$ cat config.mk
export PLATFORM = ihp-sg13g2
export DESIGN_NAME = ace_snoop_responder
export DESIGN_NICKNAME = d
export VERILOG_FILES = /design/src/rtl/ccu_ctrl_pkg.sv /design/src/rtl/ace_snoop_responder.sv
export SDC_FILE = /design/constraint.sdc
export NUM_CORES = 1
export LEC_CHECK = 0
export BUFFER_PORTS_ARGS = -buffer_cell sg13g2_buf_2
export CORE_MARGIN = 20
export CORE_UTILIZATION = 52
export CTS_CLUSTER_SIZE = 6
export DETAILED_ROUTE_END_ITERATION = 8
export GPL_ROUTABILITY_DRIVEN = 0
export GPL_TIMING_DRIVEN = 0
export PLACE_DENSITY = 0.8
export REMOVE_ABC_BUFFERS = 1
export SKIP_LAST_GASP = 1
export SLEW_MARGIN = 15
export SYNTH_ARGS = -nofsm -noshare
export SYNTH_HDL_FRONTEND = slang
export SYNTH_SLANG_ARGS = --single-unit
export TNS_END_PERCENT = 20
$ cat constraint.sdc
create_clock -name clk_i -period 1.6 [get_ports clk_i]
set_clock_uncertainty 0.2 [all_clocks]
set_input_delay 0.08 -clock clk_i [delete_from_list [all_inputs] [get_ports clk_i]]
set_output_delay 0.08 -clock clk_i [all_outputs]
set_load 0.02 [all_outputs]
$ cat src/rtl/ccu_ctrl_pkg.sv
// Shared snoop-side types: opcodes, CR response bit positions, channel structs and the response/update decode.
package ccu_ctrl_pkg;

    typedef enum logic [3:0] {
        SNP_READ_ONCE             = 4'b0000,
        SNP_READ_SHARED           = 4'b0001,
        SNP_READ_CLEAN            = 4'b0010,
        SNP_READ_NOT_SHARED_DIRTY = 4'b0011,
        SNP_READ_UNIQUE           = 4'b0111,
        SNP_CLEAN_SHARED          = 4'b1000,
        SNP_CLEAN_INVALID         = 4'b1001,
        SNP_MAKE_INVALID          = 4'b1101
    } snoop_op_e;

    localparam int unsigned CR_DATA_TRANSFER = 0;
    localparam int unsigned CR_ERROR         = 1;
    localparam int unsigned CR_PASS_DIRTY    = 2;
    localparam int unsigned CR_IS_SHARED     = 3;
    localparam int unsigned CR_WAS_UNIQUE    = 4;

    typedef enum logic [2:0] {
        ST_IDLE, ST_LOOKUP, ST_WAIT_LKP, ST_SEND_CR, ST_SEND_CD, ST_UPDATE
    } snoop_state_e;

    typedef struct packed {
        logic [63:0] addr;
        logic [3:0]  snoop;
    } ac_chan_t;

    typedef struct packed {
        logic [4:0] resp;
    } cr_chan_t;

    typedef struct packed {
        logic [63:0] data;
        logic        last;
    } cd_chan_t;

    // Returns {resp[4:0], upd_inval, upd_clean, upd_shared}; misses and unknown codes yield all zero.
    function automatic logic [7:0] snoop_resp(input logic [3:0] snoop, input logic hit,
                                              input logic dirty, input logic shared);
        logic [4:0] resp;
        logic       inval;
        logic       clean;
        logic       shd;
        resp  = '0;
        inval = 1'b0;
        clean = 1'b0;
        shd   = 1'b0;
        if (hit) begin
            resp[CR_WAS_UNIQUE] = !shared;
            case (snoop)
                SNP_READ_ONCE: begin
                    resp[CR_DATA_TRANSFER] = 1'b1;
                    resp[CR_IS_SHARED]     = 1'b1;
                end
                SNP_READ_SHARED, SNP_READ_CLEAN, SNP_READ_NOT_SHARED_DIRTY: begin
                    resp[CR_DATA_TRANSFER] = 1'b1;
                    resp[CR_IS_SHARED]     = 1'b1;
                    resp[CR_PASS_DIRTY]    = dirty;
                    shd   = 1'b1;
                    clean = dirty;
                end
                SNP_READ_UNIQUE: begin
                    resp[CR_DATA_TRANSFER] = 1'b1;
                    resp[CR_PASS_DIRTY]    = dirty;
                    inval = 1'b1;
                end
                SNP_CLEAN_SHARED: begin
                    resp[CR_DATA_TRANSFER] = dirty;
                    resp[CR_PASS_DIRTY]    = dirty;
                    resp[CR_IS_SHARED]     = 1'b1;
                    clean = dirty;
                end
                SNP_CLEAN_INVALID: begin
                    resp[CR_DATA_TRANSFER] = dirty;
                    resp[CR_PASS_DIRTY]    = dirty;
                    inval = 1'b1;
                end
                SNP_MAKE_INVALID: inval = 1'b1;
                default: resp = '0;
            endcase
        end
        return {resp, inval, clean, shd};
    endfunction

endpackage

$ cat src/rtl/ace_snoop_responder.sv
// Cache-side ACE snoop responder: AC -> dcache lookup -> CR -> CD line beats -> line state update.
// Build option ACE_SNOOP_CRITICAL_WORD_FIRST_EN starts the CD burst at the addressed word.
module ace_snoop_responder
    import ccu_ctrl_pkg::*;
#(
    parameter int unsigned DcacheLineWidth = 128,
    parameter int unsigned AxiDataWidth    = 64,
    parameter int unsigned AddrWidth       = 64,
    parameter type         snoop_ac_t      = ccu_ctrl_pkg::ac_chan_t,
    parameter type         snoop_cr_t      = ccu_ctrl_pkg::cr_chan_t,
    parameter type         snoop_cd_t      = ccu_ctrl_pkg::cd_chan_t
) (
    input  logic                       clk_i,
    input  logic                       rst_ni,
    input  snoop_ac_t                  ac_i,
    input  logic                       ac_valid_i,
    output logic                       ac_ready_o,
    output snoop_cr_t                  cr_o,
    output logic                       cr_valid_o,
    input  logic                       cr_ready_i,
    output snoop_cd_t                  cd_o,
    output logic                       cd_valid_o,
    input  logic                       cd_ready_i,
    output logic                       lkp_req_o,
    input  logic                       lkp_gnt_i,
    output logic [AddrWidth-1:0]       lkp_addr_o,
    input  logic                       lkp_valid_i,
    input  logic                       lkp_hit_i,
    input  logic                       lkp_dirty_i,
    input  logic                       lkp_shared_i,
    input  logic [DcacheLineWidth-1:0] lkp_data_i,
    output logic                       upd_valid_o,
    input  logic                       upd_ready_i,
    output logic                       upd_inval_o,
    output logic                       upd_clean_o,
    output logic                       upd_shared_o
);

    localparam int unsigned Words = DcacheLineWidth / AxiDataWidth;
    localparam int unsigned CntW  = $clog2(Words);
    localparam int unsigned OffW  = $clog2(DcacheLineWidth / 8);
    localparam logic [CntW-1:0] LastCnt = CntW'(Words - 1);

    snoop_state_e                          state_q, state_d;
    logic [AddrWidth-1:0]                  addr_q;
    logic [3:0]                            snoop_q;
    logic [4:0]                            resp_q;
    logic [2:0]                            upd_q;
    logic [Words-1:0][AxiDataWidth-1:0]    line_q;
    logic [CntW-1:0]                       cnt_q;
    logic [CntW-1:0]                       word_idx;
    logic                                  last_beat;

    assign last_beat = (cnt_q == LastCnt);

`ifdef ACE_SNOOP_CRITICAL_WORD_FIRST_EN
    localparam int unsigned     BeatOffW = $clog2(AxiDataWidth / 8);
    localparam logic [CntW:0]   WordsW   = (CntW + 1)'(Words);
    logic [CntW-1:0] start_q;
    logic [CntW:0]   idx_sum;

    always_ff @(posedge clk_i or negedge rst_ni) begin
        if (!rst_ni) begin
            start_q <= '0;
        end else if (state_q == ST_IDLE && ac_valid_i) begin
            start_q <= ac_i.addr[OffW-1:BeatOffW];
        end
    end

    // Beat counter stays 0-based so last is unaffected; only the word selection rotates.
    assign idx_sum  = {1'b0, cnt_q} + {1'b0, start_q};
    assign word_idx = (idx_sum >= WordsW) ? CntW'(idx_sum - WordsW) : CntW'(idx_sum);
`else
    assign word_idx = cnt_q;
`endif

    always_ff @(posedge clk_i or negedge rst_ni) begin
        if (!rst_ni) begin
            state_q <= ST_IDLE;
        end else begin
            state_q <= state_d;
        end
    end

    always_comb begin
        state_d = state_q;
        case (state_q)
            ST_IDLE:     if (ac_valid_i)  state_d = ST_LOOKUP;
            ST_LOOKUP:   if (lkp_gnt_i)   state_d = ST_WAIT_LKP;
            ST_WAIT_LKP: if (lkp_valid_i) state_d = ST_SEND_CR;
            ST_SEND_CR: begin
                if (cr_ready_i) begin
                    if (resp_q[CR_DATA_TRANSFER]) state_d = ST_SEND_CD;
                    else if (upd_q != 3'b000)     state_d = ST_UPDATE;
                    else                          state_d = ST_IDLE;
                end
            end
            ST_SEND_CD: begin
                if (cd_ready_i && last_beat) begin
                    state_d = (upd_q != 3'b000) ? ST_UPDATE : ST_IDLE;
                end
            end
            ST_UPDATE:   if (upd_ready_i) state_d = ST_IDLE;
            default:     state_d = ST_IDLE;
        endcase
    end

    always_comb begin
        ac_ready_o   = 1'b0;
        lkp_req_o    = 1'b0;
        lkp_addr_o   = '0;
        cr_valid_o   = 1'b0;
        cr_o         = '0;
        cd_valid_o   = 1'b0;
        cd_o         = '0;
        upd_valid_o  = 1'b0;
        upd_inval_o  = 1'b0;
        upd_clean_o  = 1'b0;
        upd_shared_o = 1'b0;
        case (state_q)
            ST_IDLE:   ac_ready_o = 1'b1;
            ST_LOOKUP: begin
                lkp_req_o  = 1'b1;
                lkp_addr_o = {addr_q[AddrWidth-1:OffW], {OffW{1'b0}}};
            end
            ST_SEND_CR: begin
                cr_valid_o = 1'b1;
                cr_o.resp  = resp_q;
            end
            ST_SEND_CD: begin
                cd_valid_o = 1'b1;
                cd_o.data  = line_q[word_idx];
                cd_o.last  = last_beat;
            end
            ST_UPDATE: begin
                upd_valid_o = 1'b1;
                {upd_inval_o, upd_clean_o, upd_shared_o} = upd_q;
            end
            default: ;
        endcase
    end

    always_ff @(posedge clk_i or negedge rst_ni) begin
        if (!rst_ni) begin
            addr_q  <= '0;
            snoop_q <= '0;
            resp_q  <= '0;
            upd_q   <= '0;
            line_q  <= '0;
            cnt_q   <= '0;
        end else begin
            if (state_q == ST_IDLE && ac_valid_i) begin
                addr_q  <= ac_i.addr;
                snoop_q <= ac_i.snoop;
                cnt_q   <= '0;
            end
            if (state_q == ST_WAIT_LKP && lkp_valid_i) begin
                {resp_q, upd_q} <= snoop_resp(snoop_q, lkp_hit_i, lkp_dirty_i, lkp_shared_i);
                line_q          <= lkp_data_i;
            end
            if (state_q == ST_SEND_CD && cd_ready_i) begin
                cnt_q <= last_beat ? '0 : cnt_q + 1'b1;
            end
        end
    end

endmodule

==> results.toml, run 1 <==
[finish]
postLayoutCellArea_um2 = 26300
postLayoutCoreUtil_pct = 78.8
area_growth_pct = 49.1
antenna_cells = 0
fin_nets = 1656
layout-drive-gt1-share_pct = 32.5
final_cells = 1454
fillers = 1046

[place]
dpl_worst_slack_ps = -491
portBuffers = 339
dp_hpwl_um = 32800
post_dp_cell_area_um2 = 20500
place_inst = 1205

[cts]
cts.sinks = 203
clock_path_buffers = 3
clkTransAtPathRegs_ps = 20
cts_tree = "done"
htree_levels = 3
cts-root-buf = "buf_8"
cts_inserted_buffers = 43
clock_latency_ps = 300

[routing]
drt-metal2-wl_um = 27600
antenna_left = 0
wl_metal3_um = 23200
num_vias = 9008
routed_wl_um = 53500
firstDrtPassIters = 4
detail_route.wl_per_cell_um = 36.8
drc_errors = 0
via_per_inst = 6.20
drtIter0Drc = 729
routed-wl-metal4_um = 2650

[worst_setup_path]
max_stage_delay_ps = 270
crit_path_end_kind = "register"
critPathLaunchType = "register"
cp.required_ps = 1570
cp.arrival_ps = 1600
slowest_stage = "buf_1"
path_cells = "buf_2, nor3_2, nand2_2, buf_1, buf_1, buf_2, mux2_1"
reg2reg_depth = 7
cp_max_fo = 8
crit_type = "register to register"

[synth]
yosys_warnings = 1
ys.flop_type = "dfrbpq_1"
ys_ff_latch = 203
synth.avg_cell_area_um2 = 21.9
ys_seq_area_share_pct = 56.4
synth_top_area_share_pct = 56.4
yosys-top-cells-area = "dfrbpq_1 56%, mux2_1 20%, and2_1 3.6%"
syn_inst = 806
synth.largest_area_cell = "dfrbpq_1"
netlist_area_um2 = 17600
yosysUniqueCellTypes = 33

[global_route]
grt.overflow.total = 0
antenna_found_initial = 0
grt_max_degree = 9
grt_pass1_vias = 9356
grt_pass1_wl_um = 77100
track_usage_pct = 13.6

[sta]
finalHoldViolations = 0
fin_tns_setup_ps = -69.4
slew_viol_final = 0
setup_viol = 6
timing.hold.ws_ps = 94.8
maxSlewHeadroom_pct = 89.3
grt_setup_unrepaired = "true"
drv_fanout = 0
timing.final.ws_setup_ps = -27.2
fin_crit_sh_pct = 102
period_needed_ps = 1630
fmax_mhz = 615
tightest_slew_ps = 267

[power_and_ir_drop]
swShare_pct = 25.1
internal-power_mw = 18.4
ir_drop_uv = 15700
power_leakage_nw = 767
power_frac_seq_pct = 46.4
power.switching_mw = 6.18
finalPower_mw = 24.6
powerDensity_nw_per_um2 = 935
combPwrFrac_pct = 30.0
clkPwrFrac_pct = 23.6

[floorplan]
ios = 349
die_w_um = 224
design.die.area_um2 = 50300
num_tap_cells = 0
num_rows = 48
fp.coreArea_um2 = 33400
die_h_um = 224
start_util_pct = 52.9

[worst_hold_path]
hold_path.class = "register to register"
holdPathStages = 2

[job]
drv_cap = 0

[outcome]
violations = "negative setup slack"
outcome = "finished with violations"
## cells in the final DEF, fill, tap and decap left out, types with 4 or more instances in the layout
master and n:
nand4_1 4, o21ai_1 15, a21oi_1 66, mux2_1 194, nor3_1 6, buf_1 55, nor2b_1 64, dfrbpq_1 201
inv_1 9, nor2_1 63, buf_2 362, nand3_1 4, dlygate4sd3_1 201, nand2_1 10, tielo 5, buf_4 27
buf_16 40, nor2_2 6, and2_1 68, buf_8 24
## synth_stat cells, types with 2 or more instances
cell type,instances
buf_4,8
nand3_1,4
buf_8,13
buf_16,10
and2_1,70
nand4_1,4
inv_1,8
nor2_1,69
a21oi_1,67
nor4_1,2
nor2b_2,2
nor3_1,7
dfrbpq_1,203
a21o_1,2
buf_2,18
nor2b_1,65
nand3b_1,2
mux2_1,194
or2_1,2
o21ai_1,15
and3_1,2
buf_1,17
or4_1,2
nand2_1,10
nand2_2,2
## layer usage
metal   GRT usage [%]  part of all wire (%)  vias to the layer above
Metal4          0.514                   5.0                        0
Metal5              0                     0                        -
Metal1              -                     -                     4185
Metal2           34.9                    52                     4449
Metal3           20.6                    43                      374
## timing repair
action	in CTS	in global routing
endpoints found under the setup margin	288	231
resized for setup	73	56
pin swaps	2	1
setup buffers	3	0
cloned	0	0
hold buffers	201	0
endpoints found under the hold margin	203	0
## power by group through the flow
stage | registers (mW) | logic [mW] | clock network, mW
6_report | 11.4 | 7.38 | 5.80
3_3_place_gp | 11.5 | 5.72 | 0
5_1_grt | 11.6 | 7.86 | 5.97
3_5_place_dp | 11.2 | 6.18 | 0
2_1_floorplan | 11.2 | 4.44 | 0
4_1_cts | 11.2 | 6.78 | 5.75
## logic make-up (layout without fill, tap and decap cells)
family	Yosys count	count (layout)	synth area share [%]
AO/OA/AOI/OAI	84	84	4.36
XOR/XNOR	1	1	0.0823
buffers and inverters	75	719	6.88
flip-flops	203	203	56.4
multiplexers	194	194	20.0
other	1	5	0.0411
AND/OR/NAND/NOR	248	248	12.3
## worst paths after layout
kind | start | end | slack (ps)
worst min register to register | resp_q[3] | resp_q[3] | 90
worst max-delay path | state_q[2] | addr_q[55] | -30
min in group asynchronous | rst_ni | line_q[69] | 180
worst min-delay path | resp_q[3] | resp_q[3] | 90
max in group asynchronous | rst_ni | line_q[13] | 280
worst max register to register | state_q[2] | addr_q[55] | -30
## flip-flops by register name, indices dropped and copies added, names as in the netlist
signal / flops
line_q: 128
state_q: 3
snoop_q: 4
resp_q: 4
addr_q: 60
cnt_q: 1
upd_q: 3
## worst max-delay path: cells and delay by family (launching register included)
family	cells	cell delay [ps]
muxes	1	210
and+or+nand+nor	2	110
DFF	1	180
buffers and inverters	4	810
## final cells by class
class	instances	area, um^2	area share, %
Timing Repair Buffer	660	7710	29.3
Sequential cell	203	9950	37.8
Clock inverter	1	5.44	0.0207
Tie cell	5	36.3	0.138
Multi-Input combinational cell	527	6520	24.8
Clock buffer	49	2030	7.71
Inverter	9	50.8	0.193
Power figures use the tool's default switching activity.
==> run 2, diff against run 1 <==
==> constraint.sdc (replaced) <==
create_clock -name clk_i -period 1.8 [get_ports clk_i]
set_clock_uncertainty 0.2 [all_clocks]
set_input_delay 0.09 -clock clk_i [delete_from_list [all_inputs] [get_ports clk_i]]
set_output_delay 0.09 -clock clk_i [all_outputs]
set_load 0.02 [all_outputs]
==> run 2 against run 1 <==
  * The flow now finishes without violations
  * Combinational power shrank 15%
  * Sequential share of layout area grew 0.47 points
  * Clock power shrank 11%
  * Global-route usage shrank 0.16 points
  * Via count shrank 1.4%
  * Die area is the same
  * First-iteration DRC count shrank 31%
  * Cell area shrank 1.3%
  * Largest cell class unchanged
  * Highest routed layer unchanged
==> results.toml, run 2 (same netlist as run 1, synthesis figures left out) <==
[finish]
layout-drive-gt1-share_pct = 30.2
largest-register = "line_q"
reg_top3 = "line_q x128, addr_q x60"
antenna_cells = 0
largest_reg_flops = 128
fin_nets = 1658
final_cells = 1456
mostFrequentLayoutCells = "367 x buf_2, 203 x dfrbpq_1, 201 x dlygate4sd3_1"
final_common_cell = "buf_2"
area_growth_pct = 47.2

[routing]
detail_route.wl_per_cell_um = 36.3
routed_wl_um = 52800
via_per_inst = 6.10
antenna_left = 0
drc_errors = 0
firstDrtPassIters = 5
num_vias = 8880
drtIter0Drc = 506

[sta]
setup_viol = 0
fin_crit_sh_pct = 97.8
timing.hold.ws_ps = 93.6
slew_viol_final = 0
finalHoldViolations = 0
grt_setup_unrepaired = "true"
period_needed_ps = 1760
maxSlewHeadroom_pct = 88.3
drv_fanout = 0
fin_tns_setup_ps = 0
fmax_mhz = 568
timing.final.ws_setup_ps = 40.5
tightest_slew_ps = 294

[global_route]
grt_max_degree = 9
track_usage_pct = 13.4
grt_pass1_wl_um = 76900
antenna_found_initial = 0
grt_pass1_vias = 9452
busiest_layer = "Metal2"
gr-usage-metal2_pct = 33.7
metal4_usage_pct = 0.793
grt.overflow.total = 0
use_metal3_pct = 20.7

[cts]
cts_tree = "done"
cts_inserted_buffers = 43
cts.sinks = 203
clock_path_buffers = 3
clkTransAtPathRegs_ps = 20
clock_latency_ps = 300
cts-root-buf = "buf_8"
htree_levels = 3

[worst_hold_path]
holdPathStages = 2
hold_path_end = "resp_q[3]"
hold_path.class = "register to register"
hp-start = "resp_q[3]"

[floorplan]
num_rows = 48
die_w_um = 224
design.die.area_um2 = 50300
fp.coreArea_um2 = 33400
num_tap_cells = 0
die_h_um = 224
start_util_pct = 52.9
ios = 349

[worst_setup_path]
rr_startpoint = "state_q[1]"
critPathLaunchType = "register"
timing.reg2reg.setup_slack_ps = 40
reg2reg_depth = 8
crit_path_end_kind = "register"
cp_max_fo = 8
crit_type = "register to register"
r2r_end = "line_q[125]"
cp.required_ps = 1770
cp.arrival_ps = 1730

[place]
place_inst = 1205
dpl_worst_slack_ps = -291
portBuffers = 339
dp_hpwl_um = 32800

[job]
drv_cap = 0

[outcome]
outcome = "completed"

[power_and_ir_drop]
finalPower_mw = 21.6
power_leakage_nw = 775
ir_drop_uv = 8830
powerDensity_nw_per_um2 = 830
-- run 2: worst max path at each step --
stage                     startpoint             end  slack [ps]  depth (start not counted)
after detailed placement  state_q[1]      line_q[46]        -290                          8
final                     state_q[1]     line_q[125]          40                          8
after floorplan           state_q[0]  lkp_addr_o[10]        -820                          3
after global placement    state_q[0]  lkp_addr_o[29]       -1760                          4
after CTS                 state_q[1]      line_q[70]         -70                          8
after global routing      state_q[1]      line_q[22]         -40                          8
-- run 2: critical path, cell delays in order, from the launching register on --
cell and delay (ps):
dfrbpq_1 180, buf_2 130, nor2b_2 140, and2_2 110, buf_1 160, buf_2 160, buf_2 180, buf_4 180
mux2_1 190
-- run 2: area by class of cell --
class / count / area (um^2)
Sequential cell: 203 / 9940
Clock buffer: 49 / 2030
Fill cell: 1089 / 7390
Timing Repair Buffer: 662 / 7420
Tie cell: 5 / 36.3
Multi-Input combinational cell: 527 / 6480
Clock inverter: 1 / 5.44
Inverter: 9 / 50.8
-- run 2: per-layer routing --
metal | up-vias | wire [um]
Metal5 | - | 0
Metal4 | 0 | 2620
Metal3 | 344 | 23300
Metal2 | 4342 | 26900
Metal1 | 4194 | -
-- run 2: stage by stage --
step	instance area (um^2)	util [%]
6_report	26000	77.8
5_1_grt	26000	77.8
4_1_cts	25900	77.5
3_5_place_dp	20500	61.4
3_3_place_gp	19600	58.7
2_1_floorplan	16500	-
-- run 2: power breakdown --
part           internal [mW]  switching, mW
Sequential              9.24          0.890
Combinational           3.34           2.94
Clock                   3.58           1.58
-- run 2: timing repair --
action,CTS,global route
resized for setup,32,28
setup buffers,2,0
setup endpoints to repair,169,186
pin swaps,1,0
hold endpoints to repair,203,0
hold buffers,201,0
